--- src/rtl/uart_tx_arbiter.sv ---
// Round-robin arbiter that feeds bytes from NUM_REQ requesters to a single UART transmitter.
// Bursts lock the owner until a byte marked last completes; a watchdog releases stuck owners.
module uart_tx_arbiter #(
    parameter int unsigned NUM_REQ      = 4,
    parameter int unsigned TIMEOUT_CLKS = 4096
) (
    input  logic                 clk,
    input  logic                 reset_n,
    input  logic [NUM_REQ-1:0]   i_req,
    input  logic [8*NUM_REQ-1:0] i_data,
    input  logic [NUM_REQ-1:0]   i_last,
    output logic [NUM_REQ-1:0]   o_ack,
    output logic [NUM_REQ-1:0]   o_grant,
    output logic                 o_Tx_Ready,
    output logic [7:0]           o_Tx_Byte,
    input  logic                 i_Tx_Active,
    input  logic                 i_Tx_Done,
    output logic                 o_timeout
);

    localparam int unsigned IdxW = $clog2(NUM_REQ);
    localparam int unsigned WdW  = $clog2(TIMEOUT_CLKS);
    localparam logic [WdW-1:0]  WdLimit = WdW'(TIMEOUT_CLKS - 1);
    localparam logic [IdxW-1:0] LastIdx = IdxW'(NUM_REQ - 1);

    typedef enum logic [1:0] {
        StIdle,
        StSend,
        StWaitDone,
        StHold
    } state_t;

    state_t              state_q, state_d;
    logic [IdxW-1:0]     last_winner_q, last_winner_d;
    logic                last_q, last_d;
    logic [WdW-1:0]      wd_q, wd_d;
    logic [NUM_REQ-1:0]  ack_q, ack_d;
    logic [NUM_REQ-1:0]  grant_q, grant_d;
    logic                tx_ready_q, tx_ready_d;
    logic [7:0]          tx_byte_q, tx_byte_d;
    logic                timeout_q, timeout_d;

    logic                rr_found;
    logic [IdxW-1:0]     rr_idx;
    logic                load;
    logic [IdxW-1:0]     load_idx;
    logic [NUM_REQ-1:0]  load_oh;

    // Requester index offs+1 places after base, wrapping at NUM_REQ.
    function automatic logic [IdxW-1:0] rr_index(input logic [IdxW-1:0] base,
                                                 input int unsigned offs);
        int unsigned sum;
        sum = 32'(base) + offs + 32'd1;
        if (sum >= NUM_REQ) begin
            sum = sum - NUM_REQ;
        end
        return IdxW'(sum);
    endfunction

    always_comb begin
        rr_found = 1'b0;
        rr_idx   = '0;
        for (int unsigned i = 0; i < NUM_REQ; i++) begin
            if (!rr_found && i_req[rr_index(last_winner_q, i)]) begin
                rr_found = 1'b1;
                rr_idx   = rr_index(last_winner_q, i);
            end
        end
    end

    always_comb begin
        state_d       = state_q;
        last_winner_d = last_winner_q;
        last_d        = last_q;
        wd_d          = wd_q;
        ack_d         = '0;
        grant_d       = grant_q;
        tx_ready_d    = 1'b0;
        tx_byte_d     = tx_byte_q;
        timeout_d     = 1'b0;
        load          = 1'b0;
        load_idx      = rr_idx;
        load_oh       = '0;

        unique case (state_q)
            StIdle: begin
                if (rr_found && !i_Tx_Active) begin
                    load     = 1'b1;
                    load_idx = rr_idx;
                end
            end
            StSend: begin
                state_d = StWaitDone;
            end
            StWaitDone: begin
                // A completing frame beats a simultaneous watchdog expiry.
                if (i_Tx_Done) begin
                    if (last_q) begin
                        state_d = StIdle;
                        grant_d = '0;
                    end else begin
                        state_d = StHold;
                    end
                end else if (wd_q == WdLimit) begin
                    timeout_d = 1'b1;
                    grant_d   = '0;
                    state_d   = StIdle;
                end
            end
            StHold: begin
                if (i_req[last_winner_q] && !i_Tx_Active) begin
                    load     = 1'b1;
                    load_idx = last_winner_q;
                end else if (wd_q == WdLimit) begin
                    timeout_d = 1'b1;
                    grant_d   = '0;
                    state_d   = StIdle;
                end
            end
            default: begin
                state_d = StIdle;
            end
        endcase

        if (load) begin
            load_oh[load_idx] = 1'b1;
            state_d       = StSend;
            last_winner_d = load_idx;
            last_d        = i_last[load_idx];
            tx_byte_d     = i_data[8*load_idx +: 8];
            grant_d       = load_oh;
            ack_d         = load_oh;
            tx_ready_d    = 1'b1;
        end

        if (state_d != state_q) begin
            wd_d = '0;
        end else if ((state_q == StWaitDone || state_q == StHold) && wd_q != WdLimit) begin
            wd_d = wd_q + WdW'(1);
        end
    end

    always_ff @(posedge clk) begin
        if (!reset_n) begin
            state_q       <= StIdle;
            last_winner_q <= LastIdx;
            last_q        <= 1'b1;
            wd_q          <= '0;
            ack_q         <= '0;
            grant_q       <= '0;
            tx_ready_q    <= 1'b0;
            tx_byte_q     <= 8'h00;
            timeout_q     <= 1'b0;
        end else begin
            state_q       <= state_d;
            last_winner_q <= last_winner_d;
            last_q        <= last_d;
            wd_q          <= wd_d;
            ack_q         <= ack_d;
            grant_q       <= grant_d;
            tx_ready_q    <= tx_ready_d;
            tx_byte_q     <= tx_byte_d;
            timeout_q     <= timeout_d;
        end
    end

    assign o_ack      = ack_q;
    assign o_grant    = grant_q;
    assign o_Tx_Ready = tx_ready_q;
    assign o_Tx_Byte  = tx_byte_q;
    assign o_timeout  = timeout_q;

endmodule

--- config.mk ---
export PLATFORM = asap7
export DESIGN_NAME = uart_tx_arbiter
export DESIGN_NICKNAME = d
export VERILOG_FILES = /design/src/rtl/uart_tx_arbiter.sv
export SDC_FILE = /design/constraint.sdc
export NUM_CORES = 1
export LEC_CHECK = 0
export BUFFER_PORTS_ARGS = -buffer_cell BUFx2_ASAP7_75t_R
export CAP_MARGIN = 20
export CORE_ASPECT_RATIO = 1.4
export CORE_MARGIN = 1
export CORE_UTILIZATION = 50
export CORNER = BC
export DETAILED_ROUTE_END_ITERATION = 16
export PLACE_DENSITY_LB_ADDON = 0.12
export SKIP_CTS_REPAIR_TIMING = 1
export SYNTH_ARGS = -nofsm -noshare
export SYNTH_HDL_FRONTEND = slang
export SYNTH_SLANG_ARGS = --single-unit
export TNS_END_PERCENT = 100
--- constraint.sdc ---
# times in ps, capacitances in fF
create_clock -name clk -period 560 [get_ports clk]
set_clock_uncertainty 20 [all_clocks]
set_input_delay 112 -clock clk [delete_from_list [all_inputs] [get_ports clk]]
set_output_delay 112 -clock clk [all_outputs]
set_load 1 [all_outputs]
# After elaboration in Yosys (flattened, before gate mapping)
# Cells that the tools add are included.
# Widths: inputs -> output; s select.
# classes
n_bitwise,1
n_eq_ne,8
muxes,48
n_addsub,11
n_lt_le_gt_ge,11
shifts,1
n_reduce_logical,17
# op_table
cell,count
$shiftx 32x6->8,1
$mux 2,15
$mux 4,5
$lt 2x3->1 const B,6
$mux 1,17
$add 12x1->12 const B,1
$add 3x1->4 const B,3
$bmux 1 s2,6
$eq 12x12->1 const B,1
$ge 4x3->1 const B,3
$ne 12x12->1 const B,1
$pmux 4 s2,1
$sub 2x1->2 const B,4
$logic_and 1x1->1,7
$add 2x2->3 const B,2
$pmux 2 s3,1
$eq 2x2->1 const B,2
$logic_not 1->1,4
$ne 4x4->1 const B,1
$pmux 1 s2,2
$add 2x1->3 const B,1
$ge 3x3->1 const B,1
$ne 3x3->1 const B,1
$reduce_and 3->1,1
other kinds (10),10
# word_totals
input_bits,44
wordCells,106
reg_bits,35

# Logic depth before layout (Yosys ltp)
# Gate-level depths: netlist (run 1).
# depth
depth_word,22
depth_mapped,10
depth_no_buf,8

# Least setup slack after synthesis (run 1)
# OpenSTA, ideal clock, no wires.
# synth_path
path_kind,input port to flip-flop
startpoint,input port i_req[0]
endpoint,"register tx_byte_q[4], in the netlist o_Tx_Byte[4]"
path_stages,10
required_time_ps,530.9
t_arrival_ps,302.6
path_slack_ps,228.3
cell_sequence,BUFx3 NAND2x1 OA211x2 AO21x2 AO21x2 AO221x2 BUFx6f AND2x2 AO21x1 AO221x2
# synth_between
elab_chain_cells,15
word_cells_on_any_way,32
cone_classes,1 x shift; 23 x mux; 8 x reduce/logical
# synth_lines
element,line_no,rtl
"start, declared",9,"input logic [NUM_REQ-1:0] i_req,"
$bmux 1 s2,64,"if (!rr_found && i_req[rr_index(last_winner_q, i)]) begin"
$mux 1 (not written as such),64,
$mux 1,64,
$logic_not 1->1,64,
$logic_and 1x1->1,64,
$mux 1,64,
$logic_not 1->1,64,
$logic_and 1x1->1,64,
$mux 1,64,
$logic_not 1->1,64,
$logic_and 1x1->1,64,
$mux 2 / $mux 1 (equally long branches),64,
$mux 2 / $logic_and 1x1->1 (equally long branches),"111, 87",
$mux 2 / $mux 1 (equally long branches),-,
$shiftx 32x6->8 / $pmux 1 s2 (equally long branches),"130, 85",
"end signal, assigned",162,tx_byte_q <= tx_byte_d;
"end, declared",40,"logic [7:0] tx_byte_q, tx_byte_d;"
# Parallel ways exist; a longest one is shown, timed or not. The select of a mux whose other input is x is not followed.
# A chain may end at the register's enable or synchronous reset.

# Final worst setup path (run 1)
# layout_path
startpoint,register last_winner_q[0]
endpoint,register wd_q[4]
# layout_between
elab_chain_cells,21
word_cells_on_any_way,48
cone_classes,10 x add/sub; 4 x order compare; 1 x eq/ne; 24 x mux; 9 x reduce/logical
# layout_lines
element,line_no,rtl
"start, declared",34,"logic [IdxW-1:0] last_winner_q, last_winner_d;"
"start signal, assigned",146,last_winner_q <= LastIdx;
"start signal, assigned",156,last_winner_q <= last_winner_d;
branches (longest 18 deep; another with $add 3x1->4),-,
$mux 2 (*),125,if (load) begin
$ne 2x2->1 (*),136,if (state_d != state_q) begin
$reduce_or 2->1 (no source line) (*),-,
"end signal, assigned",158,wd_q <= wd_d;
"end, declared",36,"logic [WdW-1:0] wd_q, wd_d;"
# Mark *: on every way between the ends. The select of a mux whose other input is x is not followed.

==> impl_metrics.ini, run 1 <==
[routing]
routed-via-count = 2381
drt_first_pass_iters = 3
dr_wl_m3_um = 293
totalWireLength_um = 586
routedWlPerCell_um = 1.56
drt-initial-drc-count = 34
ant_nets = 0
viasPerCell = 6.35
routed-wl-m4_um = 57
top_layer = M5
drc = 0
wl_m2_um = 203

[clocking]
clkTransAtPathRegs_ps = 23
cts_root_buf = BUFx2
clk_latency_ps = 37
numClockSinks = 35
cts_inserted_buffers = 5
htreeDepth = 2
cts_buffer_depth = 2
cts_tree = done

[sta]
fmax_mhz = 2920
finalSetupTns_ps = 0
period_minus_slack_ps = 342
period_share = 0.611
max_slew_margin = 0.568
maxSlewViolCount = 0
setup-violations-final = 0
rsz0062_at_grt = no
worst_slack_ps = 218
finalHoldViolCount = 0
worst_pin_slew_ps = 138
hold_ws_ps = 16.5

[floorplan]
die_x_um = 8.65
core-area_um2 = 60.5
io_pins = 62
start_util = 0.512
die-area_um2 = 97.9
die_h_um = 11.3
placementRows = 34

[pwr]
intPower_w = 0.000182
switchingPower_w = 0.0000842
leakagePower_nw = 22.0
power_density_nw_per_um2 = 7290
power.total_w = 0.000267
p_sw_frac = 0.316
pwr-share-clk = 0.221
p_comb_frac = 0.350
seqPwrFrac = 0.429
ir_drop_mv = 1.39

[layout]
areaGrowthSynthToFinish_pct = 18.1
drive_gt1_frac = 0.433
diodes = 0
fin_nets = 351
finalCoreUtilization = 0.605

[placement]
place.gp.congestion = 0.524
hpwl_um = 458
port_buffers = 61
dp_slack_ps = 175

[synth]
yosys.area_share.simple = 0.301
ys_ff_latch = 35
syn_avg_cell_area_um2 = 0.122
yosysSeqAreaShare = 0.330
synth_compound_area_frac = 0.245
yosys_warnings = 1
synth_comb_area_leader = simple AND/OR/NAND/NOR gates
synth-xor-area-share = 0.0259
yosys.area.top_type_share = 0.330
synthDistinctLibCells = 35
netlist_area_um2 = 31.0
synth.area.top_cells = DFFHQNx1, AND2x2, AND3x1
syn_inst = 253
synthAdderAreaFrac = 0
yosys.area.top_type = DFFHQNx1
synth_nets = 297

[worst_setup_path]
cp.arrival_ps = 351
startpoint_type = flop
critical_path_class = flop to flop
cp.required_ps = 569
crit_fanout = 18
worstSetupEndpointType = flop

[grt]
grt_max_degree = 19
gr-total-overflow = 0
grt_usage = 0.0755
grt_pass1_vias = 2324
grt_pass1_wl_um = 965

[run]
maxCapViolCount = 0

[hold_path]
hold_class = flop to flop

[outcome]
status = complete, no violations
per-stage QoR:
step	instances	instance area, um^2
2_1_floorplan	253	31.0
3_3_place_gp	368	35.9
3_5_place_dp	368	35.9
4_1_cts	375	36.6
5_1_grt	375	36.6
6_report	375	36.6
cell usage after synthesis:
library cell  instances
AO22x1                7
AOI221x1              2
AO21x2                2
DFFHQNx1             35
AND2x2               25
XNOR2x2               1
AND3x1               20
AOI21x1               5
INVx1                31
OR5x1                 5
XOR2x2                4
AO21x1               16
AOI211x1              1
AND4x1                3
OR3x2                 2
OR2x2                 5
AO221x1               3
NAND2x1              14
INVx4                 1
BUFx4f                2
OA21x2               11
OR4x1                 1
OA211x2               1
OAI21x1               4
AO221x2               8
AND4x2                1
INVx2                 1
BUFx6f                5
NOR2x1               13
OR3x1                10
AND2x4                2
AO32x1                4
BUFx3                 5
BUFx2                 2
OR2x4                 1
kinds of logic after synthesis:
family,count (synthesis)
buffers and inverters,47
AOI/OAI and AO/OA,64
DFF,35
and+or+nand+nor,102
xor gates and xnor gates,5
path summary, 6_finish.rpt:
check	startpoint	end	slack (ps)	cells after the start
hold / removal	wd_q[11]	wd_q[11]	16	1
hold reg to reg	wd_q[11]	wd_q[11]	16	1
setup / recovery	last_winner_q[0]	wd_q[4]	218	7
setup reg to reg	last_winner_q[0]	wd_q[4]	218	7
state kept, by name (all words and copies together), names as in the netlist:
| register | count |
|---|---|
| last_winner_q | 2 |
| o_Tx_Ready | 1 |
| o_grant | 4 |
| state_q | 2 |
| wd_q | 12 |
| o_Tx_Byte | 8 |
| last_q | 1 |
| o_timeout | 1 |
| o_ack | 4 |
worst max-delay path, stage by stage, from the launching register on:
cell and delay [ps]:
DFFHQNx1 78, INVx2 22, OR5x1 33, OA21x2 18, NAND2x1 12, AO221x1 61
AND4x1 56, AND3x1 26
routing by layer:
metal	GRT usage	up-vias
M1	-	982
M6	0	0
M5	0.0307	0
M4	0.0365	31
M3	0.165	128
M2	0.136	1240
M7	0	-
placed cells by master, fill, tap and decap left out:
cell      count
AND2x2       25
AND2x4        2
AND3x1       20
AND4x1        3
AND4x2        1
AO21x1       16
AO21x2        2
AO221x1       3
AO221x2       8
AO22x1        7
AO32x1        4
AOI211x1      1
AOI21x1       5
AOI221x1      2
BUFx12        1
BUFx2        66
BUFx4f        1
DFFHQNx1     35
INVx1        31
INVx2         1
INVx4         1
NAND2x1      14
NOR2x1       13
OA211x2       1
OA21x2       11
OAI21x1       4
OR2x2         5
OR2x4         1
OR3x1        10
OR3x2         2
OR4x1         1
OR5x1         5
XNOR2x2       1
XOR2x2        4
cell type report:
| class | count | area (um^2) |
|---|---|---|
| Sequential cell | 35 | 10.2 |
| Multi-Input combinational cell | 171 | 17.7 |
| Clock buffer | 7 | 0.714 |
| Fill cell | 359 | 23.9 |
| Inverter | 33 | 1.50 |
| Timing Repair Buffer | 61 | 4.45 |
| Tap cell | 68 | 1.98 |
power by group through the flow:
stage               registers [W]  clock network, W  logic (W)
global placement         0.000118                 0  0.0000935
CTS                      0.000114         0.0000599  0.0000940
finish                   0.000114         0.0000588  0.0000934
floorplan                0.000114                 0  0.0000866
global route             0.000115         0.0000624  0.0000983
detailed placement       0.000118                 0  0.0000936
No activity file was read; power rests on OpenSTA's default activity.
==> run 2: changes to the inputs <==
- clock period: 560 -> 350 ps (I/O delays scaled with it)
==> run 2 against run 1 <==
  * Non-clock buffer count rose by 6
  * Power rose by 64%
  * Worst setup slack got worse by 170 ps
  * Via count rose by 0.17%
  * Count of clock-buffer cells in the layout did not move
  * Largest cell class unchanged
  * Sequential cell count did not move
  * Critical endpoint is now o_Tx_Byte[4]
  * Highest routed layer unchanged
  * Utilization rose by 0.99 points
  * Design area rose by 1.6%
  * Critical path type unchanged
  * Largest power group unchanged
  * Sequential share of layout area fell by 0.45 points
==> impl_metrics.ini, run 2 (synthesized netlist as in run 1, its figures left out) <==
[layout]
final_common_cell = BUFx2
diodes = 0
final_cell_mix = BUFx2, DFFHQNx1, INVx1
top_register = wd_q
drive_gt1_frac = 0.446
largest_register_ffs = 12
multiInputGateArea_um2 = 17.7
fillers = 352
regArea_um2 = 10.2
fin_nets = 357
finalCoreUtilization = 0.615
areaGrowthSynthToFinish_pct = 20.0

[worst_setup_path]
slowest_delay_ps = 70
rrSetupSlack_ps = 46
timing.critical_path.cells = INVx2, OR5x1, OA21x2, AO21x2, AO221x2, AND2x2, AO22x1, AO221x2
crit_buf_inv = 1
r2r-end = o_Tx_Byte[4]
critical_path_class = flop to flop
startpoint = last_winner_q[0]
r2r_start = last_winner_q[0]
critPathTopFamily = compound AO/OA/AOI/OAI gates
cp_slowest_cell = DFFHQNx1
startpoint_type = flop
worstSetupEndpointType = flop
path_common_cell = AO221x2
cp.arrival_ps = 322
worstRegToRegCells = 8
crit_fanout = 15
cp.required_ps = 368

[sta]
fmax_mhz = 3290
finalSetupTns_ps = 0
period_share = 0.867
maxSlewViolCount = 0
rsz0062_at_grt = no
max_slew_margin = 0.758
period_minus_slack_ps = 304
worst_pin_slew_ps = 77.3
setup-violations-final = 0
finalHoldViolCount = 0

[run]
maxCapViolCount = 0

[routing]
drc = 0
ant_nets = 0
drt-initial-drc-count = 48
routed-wl-m4_um = 52
viasPerCell = 6.24
totalWireLength_um = 592
routedWlPerCell_um = 1.55
dr_wl_m3_um = 300
wl_m2_um = 215
routed-via-count = 2385
drt_first_pass_iters = 3

[clocking]
cts_root_buf = BUFx2
numClockSinks = 35
clk_latency_ps = 38
clkTransAtPathRegs_ps = 25
cts_inserted_buffers = 5
cts_buffer_depth = 2
cts_tree = done
htreeDepth = 2

[grt]
gr-total-overflow = 0
grtUsagem2 = 0.141
grt_pass1_wl_um = 986
grt_pass1_vias = 2395
grt_usage = 0.0763
busiest_layer = M3
grt_max_degree = 18
m4_usage = 0.0365
grt_use_m3 = 0.168

[pwr]
power_density_nw_per_um2 = 11800
leakagePower_nw = 22.5
p_comb_frac = 0.356
seqPwrFrac = 0.416
pwr-share-clk = 0.228
p_sw_frac = 0.319
switchingPower_w = 0.000140
ir_drop_mv = 2.35
intPower_w = 0.000298

[floorplan]
placementRows = 34
core-area_um2 = 60.5
io_pins = 62
die_x_um = 8.65
die_h_um = 11.3
die-area_um2 = 97.9
start_util = 0.512

[hold_path]
hold_depth = 1
hold_start = wd_q[11]
hold_class = flop to flop
whs_endpoint = wd_q[11]

[placement]
hpwl_um = 472
port_buffers = 61
place.gp.congestion = 0.511

[outcome]
status = complete, no violations
-- run 2: changes by cell type in the layout (fill, tap and decap cells not counted) --
cell / change
BUFx3: +6
INVx3: +1
-- run 2: worst max-delay path by stage --
stage	slack, ps	end	depth (start not counted)
6_report	46	o_Tx_Byte[4]	8
5_1_grt	38	o_Tx_Byte[2]	8
4_1_cts	47	o_Tx_Byte[7]	8
3_5_place_dp	31	o_Tx_Byte[7]	9
3_3_place_gp	34	o_Tx_Byte[4]	9
2_1_floorplan	60	o_Tx_Byte[4]	10
-- run 2: metrics by stage --
step / hold WS, ps / setup WS, ps / total power (W) / cell area, um^2 / std cells
floorplan: 14.0 / 60.3 / 0.000321 / 31.0 / 253
global placement: 15.3 / 33.5 / 0.000345 / 36.4 / 374
detailed placement: 15.6 / 31.3 / 0.000345 / 36.4 / 374
CTS: 16.7 / 47.4 / 0.000440 / 37.2 / 382
global route: 18.6 / 38.1 / 0.000453 / 37.2 / 382
finish: 16.3 / 46.4 / 0.000438 / 37.2 / 382
-- run 2: final cells by class --
cell class / instances / share of cell area
timing repair buffer: 67 / 0.134
multi-input combinational: 171 / 0.477
clock buffer: 7 / 0.0192
inverter: 33 / 0.0404
tap: 68 / 0.0534
sequential: 35 / 0.275
clock inverter: 1 / 0.00196
-- run 2: per-layer routing --
layer  part of all wire  vias up
M1                    -      995
M5                0.042        0
M6                    0        0
M4                0.088       34
M7                    0        -
M2                 0.36     1239
M3                 0.51      117
-- run 2: power groups by stage --
stage          sequential, W  clock (W)  combinational [W]
2_1_floorplan       0.000183          0           0.000139
3_3_place_gp        0.000189          0           0.000156
3_5_place_dp        0.000189          0           0.000157
4_1_cts             0.000182   0.000101           0.000157
5_1_grt             0.000183   0.000105           0.000164
6_report            0.000182   0.000100           0.000156
==> run 3: changes to the inputs <==
==> constraint.sdc (replaced) <==
# times in ps, capacitances in fF
create_clock -name clk -period 350 [get_ports clk]
set_clock_uncertainty 20 [all_clocks]
set_input_delay 52.5 -clock clk [delete_from_list [all_inputs] [get_ports clk]]
set_output_delay 52.5 -clock clk [all_outputs]
set_load 1 [all_outputs]
==> run 3 against run 2 <==
  * First-iteration DRC count is 38% lower
  * Maximum frequency decreased by 0.80%
  * Global-route usage up 0.094 points
  * Clock power down 26%
  * Register-to-register slack got worse by 2 ps
  * Highest routed layer unchanged
  * Sequential power barely moved
  * Sequential cell count unchanged
  * Count of clock-buffer cells in the layout shrank 1
  * Critical path depth down 1
  * Via count increased by 0.59%
  * Worst hold slack lost 0.88 ps
  * Non-clock buffer count down 1
==> impl_metrics.ini, run 3 (synthesized netlist as in run 1, its figures left out) <==
[grt]
m4_usage = 0.0419
grtUsagem2 = 0.138
gr-total-overflow = 0
grt_use_m3 = 0.170
grt_pass1_wl_um = 987
grt_pass1_vias = 2358
grt_max_degree = 18
grt_usage = 0.0773
busiest_layer = M3

[outcome]
status = complete, no violations

[routing]
drt-initial-drc-count = 30
drt_first_pass_iters = 3
routed-via-count = 2399
drc = 0
ant_nets = 0
totalWireLength_um = 600
routedWlPerCell_um = 1.58
viasPerCell = 6.31

[sta]
period_minus_slack_ps = 306
setup-violations-final = 0
max_slew_margin = 0.755
fmax_mhz = 3270
rsz0062_at_grt = no
worst_pin_slew_ps = 78.3
finalSetupTns_ps = 0
period_share = 0.874
hold_ws_ps = 15.4
maxSlewViolCount = 0
finalHoldViolCount = 0

[placement]
port_buffers = 61
place.gp.congestion = 0.523
hpwl_um = 476
placed_area_um2 = 36.3

[floorplan]
die_x_um = 8.65
start_util = 0.512
die-area_um2 = 97.9
die_h_um = 11.3
core-area_um2 = 60.5
io_pins = 62
placementRows = 34

[clocking]
cts_inserted_buffers = 5
cts_tree = done
cts_root_buf = BUFx2
htreeDepth = 2
cts_buffer_depth = 2
clk_latency_ps = 38
clkTransAtPathRegs_ps = 23
numClockSinks = 35

[worst_setup_path]
cp.arrival_ps = 316
worstSetupEndpointType = flop
critical_path_class = flop to flop
crit_fanout = 12
cp.required_ps = 360
startpoint_type = flop

[hold_path]
hold_class = input pin to flop

[layout]
top_register = wd_q
multiInputGateArea_um2 = 17.7
diodes = 0
finalCoreUtilization = 0.608
stdcell_area_um2 = 36.8
drive_gt1_frac = 0.442
final_common_cell = BUFx2
fillers = 359
regArea_um2 = 10.2
areaGrowthSynthToFinish_pct = 18.8
final_cell_mix = BUFx2, DFFHQNx1, INVx1
largest_register_ffs = 12
fin_nets = 356

[pwr]
pwr-share-clk = 0.181
p_sw_frac = 0.333
leakagePower_nw = 22.2
seqPwrFrac = 0.440
switchingPower_w = 0.000137
power_density_nw_per_um2 = 11200
ir_drop_mv = 2.01
p_comb_frac = 0.379
intPower_w = 0.000274

[run]
maxCapViolCount = 0
-- run 3: changes by cell type in the layout (fill, tap and decap cells not counted) --
cell and delta:
BUFx12 -1, BUFx2 +1, BUFx4f -1, BUFx3 -1
-- run 3: critical path: stages (launching register included) --
cell and delay (ps):
DFFHQNx1 69, INVx2 20, OR5x1 32, OA21x2 18
NAND2x1 12, AO221x1 46, AND4x1 53, AND3x1 26
-- run 3: final cells by class --
type / instances / share of cell area
multi-input combinational: 171 / 0.481
sequential: 35 / 0.277
inverter: 33 / 0.0408
timing repair buffer: 66 / 0.133
tap: 68 / 0.0539
clock inverter: 1 / 0.00198
clock buffer: 6 / 0.0119
-- run 3: metal layers --
metal	wire, um	part of all wire
M3	312	0.52
M4	56	0.093
M2	208	0.35
M5	23	0.038
M6	0	0
M7	0	0
-- run 3: power by group through the flow --
stage / Combinational (W) / Sequential (W) / Clock, W
floorplan: 0.000139 / 0.000183 / 0
global placement: 0.000156 / 0.000187 / 0
detailed placement: 0.000156 / 0.000187 / 0
CTS: 0.000157 / 0.000181 / 0.0000750
global route: 0.000164 / 0.000182 / 0.0000797
finish: 0.000156 / 0.000181 / 0.0000745
-- run 3: worst paths after layout --
kind                                  startpoint               end  slack, ps  depth (start not counted)
worst min-delay path                     reset_n  last_winner_q[1]         15                          2
worst min register to register          wd_q[11]          wd_q[11]         16                          1
worst max-delay path            last_winner_q[0]           wd_q[6]         44                          7
worst max register to register  last_winner_q[0]           wd_q[6]         44                          7
-- run 3: through the flow --
step | power, W | setup WS, ps | instances
floorplan | 0.000321 | 77.8 | 253
global placement | 0.000343 | 42.4 | 373
detailed placement | 0.000344 | 42.2 | 373
CTS | 0.000413 | 44.8 | 380
global route | 0.000426 | 33.8 | 380
finish | 0.000412 | 44.0 | 380
